`config.mk`:
```
export PLATFORM = ihp-sg13g2
export DESIGN_NAME = spi_fpu_sequencer
export DESIGN_NICKNAME = d
export VERILOG_FILES = /design/src/rtl/spi_fpu_pkg.sv /design/src/rtl/spi_fpu_tx_mux.sv /design/src/rtl/spi_fpu_sequencer.sv
export SDC_FILE = /design/constraint.sdc
export NUM_CORES = 1
export LEC_CHECK = 0
export BUFFER_PORTS_ARGS = -buffer_cell sg13g2_buf_2
export CAP_MARGIN = 20
export CORE_ASPECT_RATIO = 1.75
export CORE_MARGIN = 24
export CORE_UTILIZATION = 50
export DETAILED_ROUTE_END_ITERATION = 8
export PLACE_DENSITY = 0.8
export SLEW_MARGIN = 20
export SYNTH_ARGS = -nofsm -noshare
export SYNTH_HDL_FRONTEND = slang
export SYNTH_SLANG_ARGS = --single-unit
```
`constraint.sdc`:
```
create_clock -name clk -period 2.7 [get_ports clk]
set_input_delay 0.405 -clock clk [delete_from_list [all_inputs] [get_ports clk]]
set_output_delay 0.405 -clock clk [all_outputs]
set_load 0.05 [all_outputs]
```
`src/rtl/spi_fpu_pkg.sv`:
```
// Shared types and constants for the SPI-to-FPU command sequencer.
// Opcodes, FSM states, status-byte bit positions, flag indices, qNaN.
package spi_fpu_pkg;

  typedef enum logic [2:0] {
    OP_ADD  = 3'd0,
    OP_SUB  = 3'd1,
    OP_MUL  = 3'd2,
    OP_DIV  = 3'd3,
    OP_SQRT = 3'd4
  } op_e;

  typedef enum logic [2:0] {
    S_IDLE,
    S_GET_A,
    S_GET_B,
    S_ISSUE,
    S_WAIT,
    S_RESP,
    S_DRAIN
  } state_e;

  localparam int ST_VALID = 7;
  localparam int ST_ILL   = 6;
  localparam int ST_TO    = 5;

  localparam int FL_NV = 4;
  localparam int FL_DZ = 3;
  localparam int FL_OF = 2;
  localparam int FL_UF = 1;
  localparam int FL_NX = 0;

  localparam logic [31:0] QNAN = 32'h7FC0_0000;

  function automatic logic op_legal(
    input logic [7:0] b
  );
    return (b[7:3] == 5'd0) &&
           (b[2:0] <= OP_SQRT);
  endfunction

endpackage

```
`src/rtl/spi_fpu_tx_mux.sv`:
```
// Selects the byte offered to the SPI shifter.
// Ports: state, idx, status, result in; tx_data out (0 outside RESP).
module spi_fpu_tx_mux
  import spi_fpu_pkg::*;
#(
  parameter int WIDTH = 32,
  parameter int IW    = 3
) (
  input  state_e             state,
  input  logic [IW-1:0]      idx,
  input  logic [7:0]         status,
  input  logic [WIDTH-1:0]   result,
  output logic [7:0]         tx_data
);

  localparam int NB = WIDTH / 8;

  always_comb begin
    tx_data = 8'h00;
    if (state == S_RESP) begin
      if (idx == '0) begin
        tx_data = status;
      end else begin
        for (int i = 1; i <= NB; i++) begin
          if (idx == IW'(i))
            tx_data = result[WIDTH-8*i +: 8];
        end
      end
    end
  end

endmodule

```
`src/rtl/spi_fpu_sequencer.sv`:
```
// Parses SPI command bytes, issues one FPU op, returns status+result.
// Ports: SPI rx/tx strobes, cs_active, FPU start/done handshake, busy.
module spi_fpu_sequencer
  import spi_fpu_pkg::*;
#(
  parameter int WIDTH   = 32,
  parameter int TIMEOUT = 64
) (
  input  logic             clk,
  input  logic             rst_n,
  input  logic             cs_active,
  input  logic             rx_valid,
  input  logic [7:0]       rx_data,
  input  logic             tx_load,
  output logic [7:0]       tx_data,
  output logic [2:0]       fpu_op,
  output logic [WIDTH-1:0] fpu_a,
  output logic [WIDTH-1:0] fpu_b,
  output logic             fpu_start,
  input  logic             fpu_done,
  input  logic [WIDTH-1:0] fpu_result,
  input  logic [4:0]       fpu_flags,
  output logic             busy
);

  localparam int NB = WIDTH / 8;
  localparam int IW = $clog2(NB + 1);
  localparam int TW = $clog2(TIMEOUT);

  state_e           state, state_n;
  logic [IW-1:0]    idx, idx_n;
  logic [TW-1:0]    tcnt, tcnt_n;
  logic [2:0]       op, op_n;
  logic [WIDTH-1:0] a, a_n;
  logic [WIDTH-1:0] b, b_n;
  logic [WIDTH-1:0] res, res_n;
  logic [4:0]       flg, flg_n;
  logic             ill, ill_n;
  logic             to, to_n;
  logic [7:0]       status;

  always_ff @(posedge clk or negedge rst_n) begin
    if (!rst_n) begin
      state <= S_IDLE;
      idx   <= '0;
      tcnt  <= '0;
      op    <= '0;
      a     <= '0;
      b     <= '0;
      res   <= '0;
      flg   <= '0;
      ill   <= 1'b0;
      to    <= 1'b0;
    end else begin
      state <= state_n;
      idx   <= idx_n;
      tcnt  <= tcnt_n;
      op    <= op_n;
      a     <= a_n;
      b     <= b_n;
      res   <= res_n;
      flg   <= flg_n;
      ill   <= ill_n;
      to    <= to_n;
    end
  end

  always_comb begin
    state_n   = state;
    idx_n     = idx;
    tcnt_n    = tcnt;
    op_n      = op;
    a_n       = a;
    b_n       = b;
    res_n     = res;
    flg_n     = flg;
    ill_n     = ill;
    to_n      = to;
    fpu_start = 1'b0;
    unique case (state)
      S_IDLE: begin
        if (cs_active && rx_valid) begin
          op_n  = rx_data[2:0];
          a_n   = '0;
          b_n   = '0;
          flg_n = '0;
          to_n  = 1'b0;
          idx_n = '0;
          if (op_legal(rx_data)) begin
            ill_n   = 1'b0;
            state_n = S_GET_A;
          end else begin
            ill_n   = 1'b1;
            res_n   = '0;
            state_n = S_RESP;
          end
        end
      end
      S_GET_A: begin
        if (!cs_active) begin
          state_n = S_IDLE;
          idx_n   = '0;
        end else if (rx_valid) begin
          a_n = WIDTH'({a, rx_data});
          if (idx == IW'(NB - 1)) begin
            idx_n   = '0;
            state_n = (op == OP_SQRT) ?
                      S_ISSUE : S_GET_B;
          end else begin
            idx_n = idx + 1'b1;
          end
        end
      end
      S_GET_B: begin
        if (!cs_active) begin
          state_n = S_IDLE;
          idx_n   = '0;
        end else if (rx_valid) begin
          b_n = WIDTH'({b, rx_data});
          if (idx == IW'(NB - 1)) begin
            idx_n   = '0;
            state_n = S_ISSUE;
          end else begin
            idx_n = idx + 1'b1;
          end
        end
      end
      S_ISSUE: begin
        fpu_start = 1'b1;
        tcnt_n    = '0;
        state_n   = cs_active ? S_WAIT : S_DRAIN;
      end
      S_WAIT: begin
        // A done or timeout coinciding with cs drop
        // ends the op outright instead of draining.
        if (fpu_done) begin
          state_n = S_IDLE;
          if (cs_active) begin
            res_n   = fpu_result;
            flg_n   = fpu_flags;
            to_n    = 1'b0;
            idx_n   = '0;
            state_n = S_RESP;
          end
        end else if (tcnt == TW'(TIMEOUT - 1)) begin
          state_n = S_IDLE;
          if (cs_active) begin
            res_n   = WIDTH'(QNAN);
            flg_n   = '0;
            to_n    = 1'b1;
            idx_n   = '0;
            state_n = S_RESP;
          end
        end else begin
          tcnt_n = tcnt + 1'b1;
          if (!cs_active)
            state_n = S_DRAIN;
        end
      end
      S_RESP: begin
        if (!cs_active) begin
          state_n = S_IDLE;
          idx_n   = '0;
        end else if (tx_load) begin
          if (idx == IW'(NB)) begin
            state_n = S_IDLE;
            idx_n   = '0;
          end else begin
            idx_n = idx + 1'b1;
          end
        end
      end
      S_DRAIN: begin
        if (fpu_done ||
            tcnt == TW'(TIMEOUT - 1))
          state_n = S_IDLE;
        else
          tcnt_n = tcnt + 1'b1;
      end
      default: state_n = S_IDLE;
    endcase
  end

  always_comb begin
    status              = '0;
    status[ST_VALID]    = 1'b1;
    status[ST_ILL]      = ill;
    status[ST_TO]       = to;
    status[FL_NV:FL_NX] = flg;
  end

  spi_fpu_tx_mux #(
    .WIDTH (WIDTH),
    .IW    (IW)
  ) u_tx_mux (
    .state   (state),
    .idx     (idx),
    .status  (status),
    .result  (res),
    .tx_data (tx_data)
  );

  assign fpu_op = op;
  assign fpu_a  = a;
  assign fpu_b  = b;
  assign busy   = (state != S_IDLE);

endmodule

```
Word level (Yosys, flattened, before mapping)
Index checks and enable logic that the tools add are counted.
Cells by class
  add/sub/neg operators: 2
  magnitude comparators: 1
  equality and inequality tests: 33
  muxes and demuxes: 68
  reduce and logical (&&, ||, !) cells: 21
Operators with widths (number)
  $mux W32: 11
  $pmux W32 S2: 3
  $mux W3: 26
  $mux W8: 6
  $ne A3 B3 Y1 const B: 9
  $mux W5: 5
  $pmux W3 S7: 1
  $ne A2 B2 Y1 const B: 10
  $mux W6: 3
  $pmux W6 S3: 1
  $eq A3 B3 Y1 const B: 5
  $eq A3 B2 Y1 const B: 4
  $pmux W3 S4: 1
  $reduce_and A4 Y1: 3
  $pmux W5 S2: 1
  $reduce_and A5 Y1: 2
  $reduce_and A9 Y1: 1
  $mux W1: 8
  $add A6 B1 Y6 const B: 1
  $eq A3 B1 Y1 const B: 2
  $eq A6 B6 Y1 const B: 1
  $logic_not A3 Y1: 2
  $reduce_and A6 Y1: 1
  $reduce_bool A2 Y1: 3
  other kinds (13): 15
Word-level totals
  register bits after elaboration: 118
  bits of input ports: 51
  logic and storage cells: 135

Longest topological paths before layout
Gate-level depths: netlist of run 1.
  depth in word-level cells: 7
  depth in mapped cells: 8

By module
Synthesis of run 1 repeated with hierarchy kept, for this count alone.
Second synthesis, totals
  cell total of the unflattened synthesis: 654
  area total of the unflattened synthesis: 10828.1 µm²
Modules (own cells, without submodules)
  spi_fpu_sequencer: instances 1, cells an instance 586, area an instance 10024.4 µm², seq. area each 5780.7 µm²
  spi_fpu_tx_mux: instances 1, cells an instance 68, area an instance 803.7 µm², seq. area each 0.0 µm²

Worst setup path before layout of run 1
OpenSTA, ideal clock, no wires.
  kind: reg-to-output
  start point: register idx[0]
  end point: output tx_data[6]
  arrival: 1.074 ns
  data required time: 2.295 ns
  slack: 1.221 ns
  cell stages (with the launch flop): 8
  path through: dfrbpq_1 > buf_2 > buf_1 > and2_1 > a21oi_1 > o21ai_1 > nand2b_1 > a21oi_1
On the way
  cells in the longest elaborated chain, start to end: 7
Ends and longest elaborated chain
  start, declared: line spi_fpu_sequencer.sv:31  | logic [IW-1:0] idx, idx_n;
  start signal, assigned: line spi_fpu_sequencer.sv:56  | idx <= idx_n;
  $eq A3 B1 Y1: line spi_fpu_tx_mux.sv:25  | if (idx == IW'(i))
  $mux W8 (4 in series): line spi_fpu_tx_mux.sv:25
  $mux W8 *: line spi_fpu_tx_mux.sv:21  | if (idx == '0) begin
  $mux W8 *: line spi_fpu_tx_mux.sv:20  | if (state == S_RESP) begin
  end, declared: line spi_fpu_sequencer.sv:15  | output logic [7:0] tx_data,
Mark *: on every way between the ends. The rest lies on a longest branch, timed or not.

Worst setup path after layout of run 1
  start point: register idx[0]
  end point: output tx_data[0]
The elaborated chain is that of the path after synthesis.

==> results.yml, run 1 <==
clocking:
  cts_buffer_depth: 3
  clock-sinks: 118
  cts_made_buffers: 49
  hold_buffers: 0
  cts_setup_buffers: 0
  clkTransAtPathRegs_ps: 20
  clk_latency_ps: 370
  cts_resized: 0
  cts_tree: "done"
  clockRootBuffer: "buf_8"
  htreeDepth: 5
placement:
  port_buffers: 127
  dp_hpwl_um: 18370
  placed_cells: 799
  gp_congestion: 0.5717
  dpl_cell_area_um2: 11620
logic_synthesis:
  ys_seq_area_share_pct: 55.70
  ys_warn_count: 1
  synthCells: 641
  synth_area_per_cell_um2: 16.19
  synth_area_um2: 10380
  syn-num-nets: 692
  synth-seq-cells: 118
  synth.distinct_cells: 32
layout:
  areaGrowthSynthToFinish_pct: 27.03
  finalCoreUtilization_pct: 65.61
  final_layout_size_suffix_gt1_share_pct: 20.86
  diodes: 0
  final_cell_area_um2: 13180
  fin_cells: 858
  finish.net_count: 901
timing:
  finalHoldViolCount: 0
  drv_fanout: 1
  worst_pin_slew_ps: 543.1
  setup_violations: 0
  fmax_ghz: 0.4766
  relSlewSlack_pct: 78.34
  skew_ps: 8.247
  fin_crit_ps: 2098
  period_share_pct: 77.71
  rsz0062_at_grt: "false"
  fin_tns_setup_ps: 0
  slew_viol_final: 0
global_routing:
  grt_pass1_wl_um: 37450
  track_usage_pct: 8.802
  grt_max_degree: 17
  grt_overflow_total: 0
  grt_pass1_vias: 5441
  antenna_found_initial: 0
route:
  viasPerCell: 6.321
  metal4_length_um: 1304
  first_pass_iters: 4
  wl_metal3_um: 11120
  drt-wirelength-per-cell_um: 28.40
  drtIter0Drc: 369
  drtAntennaViolNets: 0
  wl_metal2_um: 11930
  wl_um: 24370
  vias: 5423
  drc: 0
setup_path:
  start_kind: "flip-flop"
  crit_fanout: 7
  crit_type: "flip-flop to primary output"
  crit_top_cell: "buf_1"
  crit_chain: "buf_1 > buf_1 > nor2b_2 > a22oi_1 > or2_1 > a21oi_1 > buf_2"
  required_ps: 2300
  crit_slowest_cell: "nor2b_2"
  worstPathArrival_ps: 1690
  max_stage_delay_ps: 260
  worstSetupEndpointType: "primary output"
pwr:
  ir_drop_uv: 6875
  p_per_area_nw_per_um2: 660.3
  p_total_w: 0.008705
  total_leakage_power_nw: 538.6
min_path:
  hold_path_class: "input port to flip-flop"
floorplan:
  core_um2: 20090
  io_pins: 128
  die_area_um2: 37440
  start_util_pct: 51.65
  die_h_um: 238.6
  nWellTaps: 0
  die_w_um: 156.9
  placementRows: 49
run_status:
  outcome: "finished with violations"
  violations: "max-fanout violations"
job:
  cap_violations: 0
critical path, delay by kind of cell, from the launching register on:
family	cells	cell delay, ps
buf+inv	3	550
simple gates	2	370
flops	1	230
compound gates	2	180
path summary, 6_finish.rpt:
| kind | depth (start not counted) | slack, ps | start | endpoint |
|---|---|---|---|---|
| setup / recovery | 7 | 600 | idx[0] | tx_data[0] |
| hold / removal | 3 | 210 | fpu_flags[4] | flg[4] |
| setup reg to reg | 7 | 1030 | state[1] | res[28] |
| hold reg to reg | 2 | 280 | res[15] | res[15] |
| max in group asynchronous | 4 | 1610 | rst_n | fpu_b[22] |
| min in group asynchronous | 1 | 330 | rst_n | res[30] |
synthesized netlist by cell type:
cell	number	share of area [%]
a21o_1	1	0.12
a21oi_1	14	1.2
a221oi_1	2	0.28
a22oi_1	12	1.3
and2_1	8	0.70
and4_1	3	0.42
buf_1	31	2.2
buf_2	7	0.61
buf_4	5	0.70
buf_8	5	1.1
dfrbpq_1	118	56
inv_1	79	4.1
mux2_1	12	2.1
mux4_1	1	0.37
nand2_1	73	5.1
nand2b_1	10	0.87
nand3_1	79	6.9
nand3b_1	4	0.49
nand4_1	5	0.52
nor2_1	13	0.91
nor2_2	1	0.10
nor2b_1	7	0.61
nor2b_2	1	0.12
nor3_1	7	0.61
nor3_2	1	0.16
nor4_1	3	0.31
o21ai_1	126	11
or2_1	9	0.79
or3_1	1	0.12
or4_1	1	0.14
xnor2_1	1	0.14
xor2_1	1	0.14
area by class of cell:
type | instances | area [um2]
flip-flops and latches | 118 | 5781
fillers | 921 | 6909
clock inverters | 10 | 54.43
inverters | 79 | 430.0
repair buffers | 206 | 1725
clock buffers | 49 | 1504
multi-input cells | 396 | 3689
cells by family after synthesis:
family                    count (synthesis)  share of synthesized area [%]
AOI/OAI and AO/OA                       155                          13.89
xor gates and xnor gates                  2                         0.2797
buffers and inverters                   127                          8.759
DFF                                     118                          55.70
muxes                                    13                          2.465
and+or+nand+nor                         226                          18.90
cell usage in the layout (no fill, tap or decap), drive strengths merged, types with 2 or more instances in the layout:
| cell type | instances |
|---|---|
| nand4 | 5 |
| a21oi | 14 |
| buf | 255 |
| or2 | 9 |
| a221oi | 2 |
| o21ai | 126 |
| nand3b | 4 |
| inv | 89 |
| nand2b | 10 |
| and4 | 3 |
| nor3 | 8 |
| mux2 | 12 |
| a22oi | 12 |
| nand3 | 79 |
| nor4 | 3 |
| nor2 | 14 |
| dfrbpq | 118 |
| nor2b | 8 |
| nand2 | 73 |
| and2 | 8 |
per-stage QoR:
step,hold WS [ps],worst slack (ps)
after global placement,272.3,964.9
after CTS,190.7,606.2
after global routing,188.5,512.5
after floorplan,261.4,1221
final,210.0,601.7
after detailed placement,275.7,903.0
power by group:
part / internal, W / switching (W)
clock network: 0.00176 / 0.000700
registers: 0.00340 / 0.000360
logic: 0.000746 / 0.00173
total: 0.00591 / 0.00279
per-layer routing:
metal	part of all wire, %	global-route usage (%)	up-vias
Metal1	-	-	2669
Metal2	49	22.06	2513
Metal3	46	13.81	237
Metal4	5.4	0.1065	4
Metal5	0.066	0	-
registers in the layout, indices dropped and copies added, names as in the netlist:
signal	cells
tcnt	6
fpu_op	3
flg	5
res	32
ill	1
to	1
idx	3
fpu_b	32
fpu_a	32
state	3
(Power assumes the default switching activity.)
==> inputs of run 2 (changes only) <==
==> constraint.sdc (replaced) <==
create_clock -name clk -period 2.2 [get_ports clk]
set_input_delay 0.33 -clock clk [delete_from_list [all_inputs] [get_ports clk]]
set_output_delay 0.33 -clock clk [all_outputs]
set_load 0.05 [all_outputs]
==> results.yml, run 2 (synthesis gave the netlist of run 1 again) <==
run_status:
  outcome: "finished with violations"
  violations: "max-fanout violations"
floorplan:
  core_um2: 20090
  io_pins: 128
  start_util_pct: 51.65
  die_h_um: 238.6
  die_area_um2: 37440
  placementRows: 49
  nWellTaps: 0
  die_w_um: 156.9
layout:
  final_cell_mix: "127 x buf_2, 126 x o21ai_1, 118 x dfrbpq_1"
  diodes: 0
  final_layout_size_suffix_gt1_share_pct: 20.86
  layout_commonest_cell: "buf_2"
  areaGrowthSynthToFinish_pct: 27.03
  finish.net_count: 901
  final_cell_area_um2: 13180
  n_fill_cell: 914
timing:
  period_share_pct: 85.98
  slew_viol_final: 0
  fin_tns_setup_ps: 0
  skew_ps: 6.018
  relSlewSlack_pct: 78.93
  rsz0062_at_grt: "false"
  fmax_ghz: 0.5287
  setup_violations: 0
  drv_fanout: 1
  worst_pin_slew_ps: 528.2
  fin_crit_ps: 1892
  finalHoldViolCount: 0
clocking:
  cts_setup_buffers: 0
  clock-sinks: 118
  clockRootBuffer: "buf_8"
  clk_latency_ps: 370
  cts_tree: "done"
  hold_buffers: 0
  cts_made_buffers: 49
  cts_resized: 0
  htreeDepth: 5
  cts_buffer_depth: 3
  clkTransAtPathRegs_ps: 20
placement:
  gp_congestion: 0.5739
  port_buffers: 127
  dp_hpwl_um: 18340
  dpl_cell_area_um2: 11620
global_routing:
  grt_pass1_vias: 5397
  grt_overflow_total: 0
  grt_pass1_wl_um: 37470
  antenna_found_initial: 0
  track_usage_pct: 8.789
  grt_max_degree: 17
pwr:
  p_total_w: 0.01068
  ir_drop_uv: 10760
  total_leakage_power_nw: 537.0
  p_per_area_nw_per_um2: 810.5
min_path:
  hold_path_class: "input port to flip-flop"
route:
  drc: 0
  drtAntennaViolNets: 0
  metal4_length_um: 1152
  wl_metal3_um: 11160
  first_pass_iters: 4
  viasPerCell: 6.385
  drt-wirelength-per-cell_um: 28.53
  wl_metal2_um: 12150
  wl_um: 24480
  drtIter0Drc: 417
  vias: 5478
setup_path:
  crit_fanout: 7
  crit_slowest_cell: "nor2b_2"
  r2r_setup_slack_ps: 600
  start_kind: "flip-flop"
  crit_chain: "buf_1 > nor2b_2 > a22oi_1 > or2_1 > a21oi_1 > buf_2"
  worstPathArrival_ps: 1560
  required_ps: 1870
  worstSetupEndpointType: "primary output"
  crit_type: "flip-flop to primary output"
  max_stage_delay_ps: 250
job:
  cap_violations: 0
## run 2: path summary, 6_finish.rpt
path                                     from          to  cells after the start
min in group asynchronous               rst_n     res[12]                      1
worst min register to register         res[4]      res[4]                      2
worst max-delay path                   idx[0]  tx_data[5]                      6
worst max register to register       state[0]     res[24]                      7
worst min-delay path            fpu_result[4]      res[4]                      3
max in group asynchronous               rst_n    fpu_a[5]                      4
## run 2: through the flow
step,utilization [%],cells,hold slack (ps),setup slack (ps)
global route,65.61,858,125.1,213.9
global placement,57.86,799,274.6,550.6
floorplan,-,641,261.4,796.5
detailed placement,57.86,799,278.6,513.9
CTS,65.61,858,122.3,314.6
finish,65.61,858,137.1,308.5
## run 2: final cells by class
cell class | count | area (um2) | area share (%)
timing repair buffer | 206 | 1725 | 13.09
clock buffer | 49 | 1504 | 11.41
clock inverter | 10 | 54.43 | 0.4129
sequential | 118 | 5781 | 43.85
inverter | 79 | 430.0 | 3.262
multi-input combinational | 396 | 3689 | 27.98
## run 2: critical path: cells and delay by family, from the launching register on
kind            cells  cell delay, ps
simple gates        2             370
buf+inv             2             390
compound gates      2             200
flops               1             230
## run 2: report_power, final
part           internal [W]  total [W]  switching, W
sequential          0.00417    0.00462      0.000446
clock               0.00216    0.00303      0.000869
combinational      0.000914    0.00303       0.00212
total               0.00725     0.0107       0.00343
## run 2: layer usage
| metal | share of wire, % | global-route usage (%) | vias to the layer above |
|---|---|---|---|
| Metal3 | 46 | 13.61 | 222 |
| Metal1 | - | - | 2676 |
| Metal2 | 50 | 22.28 | 2576 |
| Metal4 | 4.7 | 0.08281 | 4 |
| Metal5 | 0.053 | 0 | - |
==> inputs of run 3 (changes only) <==
--- a/config.mk
+++ b/config.mk
@@ -5,6 +5,7 @@
 export SDC_FILE = /design/constraint.sdc
 export NUM_CORES = 1
 export LEC_CHECK = 0
+export ABC_AREA = 1
 export BUFFER_PORTS_ARGS = -buffer_cell sg13g2_buf_2
 export CAP_MARGIN = 20
 export CORE_ASPECT_RATIO = 1.75
==> results.yml, run 3 <==
floorplan:
  die_area_um2: 36790
  core_um2: 19910
  die_w_um: 155.6
  io_pins: 128
  die_h_um: 236.4
  nWellTaps: 0
  start_util_pct: 50.90
  placementRows: 49
route:
  drtAntennaViolNets: 0
  wl_metal2_um: 12390
  viasPerCell: 6.200
  drtIter0Drc: 365
  drt-wirelength-per-cell_um: 28.65
  metal4_length_um: 1108
  vias: 5171
  drc: 0
  wl_um: 23900
  first_pass_iters: 5
  wl_metal3_um: 10390
logic_synthesis:
  ys_seq_area_share_pct: 57.03
  synth-simple-area-share_pct: 18.06
  synth_area_per_cell_um2: 16.48
  synth_area_um2: 10140
  synth_area_leader_cell: "dfrbpq_1"
  ys_warn_count: 1
  syn-num-nets: 666
  yosysTopAreaCellShare_pct: 57.03
  yosysMostFrequentCell: "dfrbpq_1"
  synth_area_leaders: "dfrbpq_1 57%, nand2_1 7.5%, o21ai_1 6.9%"
  synth-seq-cells: 118
  synth_ff_type: "dfrbpq_1"
  synthMuxAreaShare_pct: 0.1790
  yosys.area_share.xor_xnor_pct: 0.1432
  synth-compound-area-share_pct: 16.73
  synth_comb_area_leader: "simple AND/OR/NAND/NOR gates"
  synth_common_cells: "118 x dfrbpq_1, 105 x nand2_1, 77 x o21ai_1, 62 x inv_1, 50 x a21oi_1"
  synthCells: 615
  synth.distinct_cells: 27
pwr:
  pwr-share-seq_pct: 43.6
  total_leakage_power_nw: 537.5
  ir_drop_uv: 9126
  internal-power_w: 0.006840
  p_per_area_nw_per_um2: 756.8
  switching_share_pct: 30.19
  clockPowerShare_pct: 30.8
  p_comb_share_pct: 25.5
  switching_power_w: 0.002958
timing:
  skew_ps: 8.115
  period_share_pct: 86.98
  finalHoldViolCount: 0
  fin_crit_ps: 1913
  slew_viol_final: 0
  worst_pin_slew_ps: 371.3
  fmax_ghz: 0.5226
  fin_tns_setup_ps: 0
  rsz0062_at_grt: "false"
  drv_fanout: 1
  relSlewSlack_pct: 85.19
  setup_violations: 0
setup_path:
  required_ps: 1870
  crit_fanout: 8
  worstSetupEndpointType: "primary output"
  crit_type: "flip-flop to primary output"
  start_kind: "flip-flop"
  r2r_cells: 10
  worstPathArrival_ps: 1580
run_status:
  violations: "max-fanout violations"
  outcome: "finished with violations"
clocking:
  cts_made_buffers: 49
  clockRootBuffer: "buf_8"
  clkTransAtPathRegs_ps: 20
  cts_buffer_depth: 3
  cts_tree: "done"
  cts_setup_buffers: 0
  clk_latency_ps: 360
  cts_resized: 0
  clock-sinks: 118
  hold_buffers: 0
  htreeDepth: 5
job:
  cap_violations: 0
layout:
  areaGrowthSynthToFinish_pct: 27.73
  finalCoreUtilization_pct: 65.01
  layout_commonest_cell: "buf_2"
  final_layout_size_suffix_gt1_share_pct: 23.14
  final_cell_mix: "129 x buf_2, 118 x dfrbpq_1, 105 x nand2_1"
  finish.net_count: 877
  diodes: 0
global_routing:
  grt_pass1_wl_um: 36330
  antenna_found_initial: 0
  grt_overflow_total: 0
  grt_pass1_vias: 5114
  grt_max_degree: 17
  track_usage_pct: 8.869
min_path:
  whs_path_depth: 3
  hold_path_class: "input port to flip-flop"
placement:
  port_buffers: 127
  gp_congestion: 0.5868
  dp_hpwl_um: 18030
==> run 3: cell type report <==
cell class                      count  area (um2)
Inverter                           64       362.9
Sequential cell                   118        5781
Fill cell                         937        6967
Timing Repair Buffer              200        1686
Clock inverter                     10       54.43
Clock buffer                       49        1504
Multi-Input combinational cell    393        3560
==> run 3: final timing paths <==
| path | from | to | slack [ps] |
|---|---|---|---|
| setup / recovery | state[0] | tx_data[7] | 290 |
| hold / removal | fpu_result[13] | res[13] | 150 |
| setup reg to reg | state[0] | res[14] | 570 |
| hold reg to reg | tcnt[1] | tcnt[1] | 280 |
| max in group asynchronous | rst_n | flg[3] | 1280 |
| min in group asynchronous | rst_n | idx[2] | 220 |
==> run 3: per-stage QoR <==
| stage | area [um2] | setup WS [ps] | total power, W | instances | hold WS (ps) |
|---|---|---|---|---|---|
| 3_5_place_dp | 11390 | 589.6 | 0.006762 | 775 | 281.0 |
| 4_1_cts | 12950 | 270.1 | 0.009817 | 834 | 123.1 |
| 2_1_floorplan | 10140 | 879.9 | 0.005979 | 615 | 264.8 |
| 6_report | 12950 | 286.5 | 0.009799 | 834 | 149.3 |
| 5_1_grt | 12950 | 138.5 | 0.01018 | 834 | 127.7 |
| 3_3_place_gp | 11390 | 664.2 | 0.006674 | 775 | 275.3 |
==> run 3: cell families after synthesis <==
kind of cell,count (synthesis)
XOR/XNOR,1
buffers and inverters,104
AO/OA/AOI/OAI,170
AND/OR/NAND/NOR,221
multiplexers,1
flip-flops,118
==> run 3: routing by layer <==
metal | GRT usage [%] | up-vias | share of wire, %
Metal5 | 0 | - | 0.059
Metal4 | 0.1742 | 3 | 4.6
Metal3 | 12.96 | 182 | 43
Metal2 | 23.55 | 2394 | 52
Metal1 | - | 2592 | -
==> run 3: power groups by stage <==
stage	clock network [W]	registers [W]	logic (W)
after CTS	0.00303	0.00428	0.00251
after floorplan	0	0.00488	0.00110
after global placement	0	0.00426	0.00241
after detailed placement	0	0.00428	0.00248
final	0.00302	0.00428	0.00250
after global routing	0.00314	0.00434	0.00271
==> run 3: critical path, stage by stage, from the launching register on <==
cell      delay (ps)
dfrbpq_1         310
buf_1            200
nand3_1          350
a21oi_1          170
buf_2            190
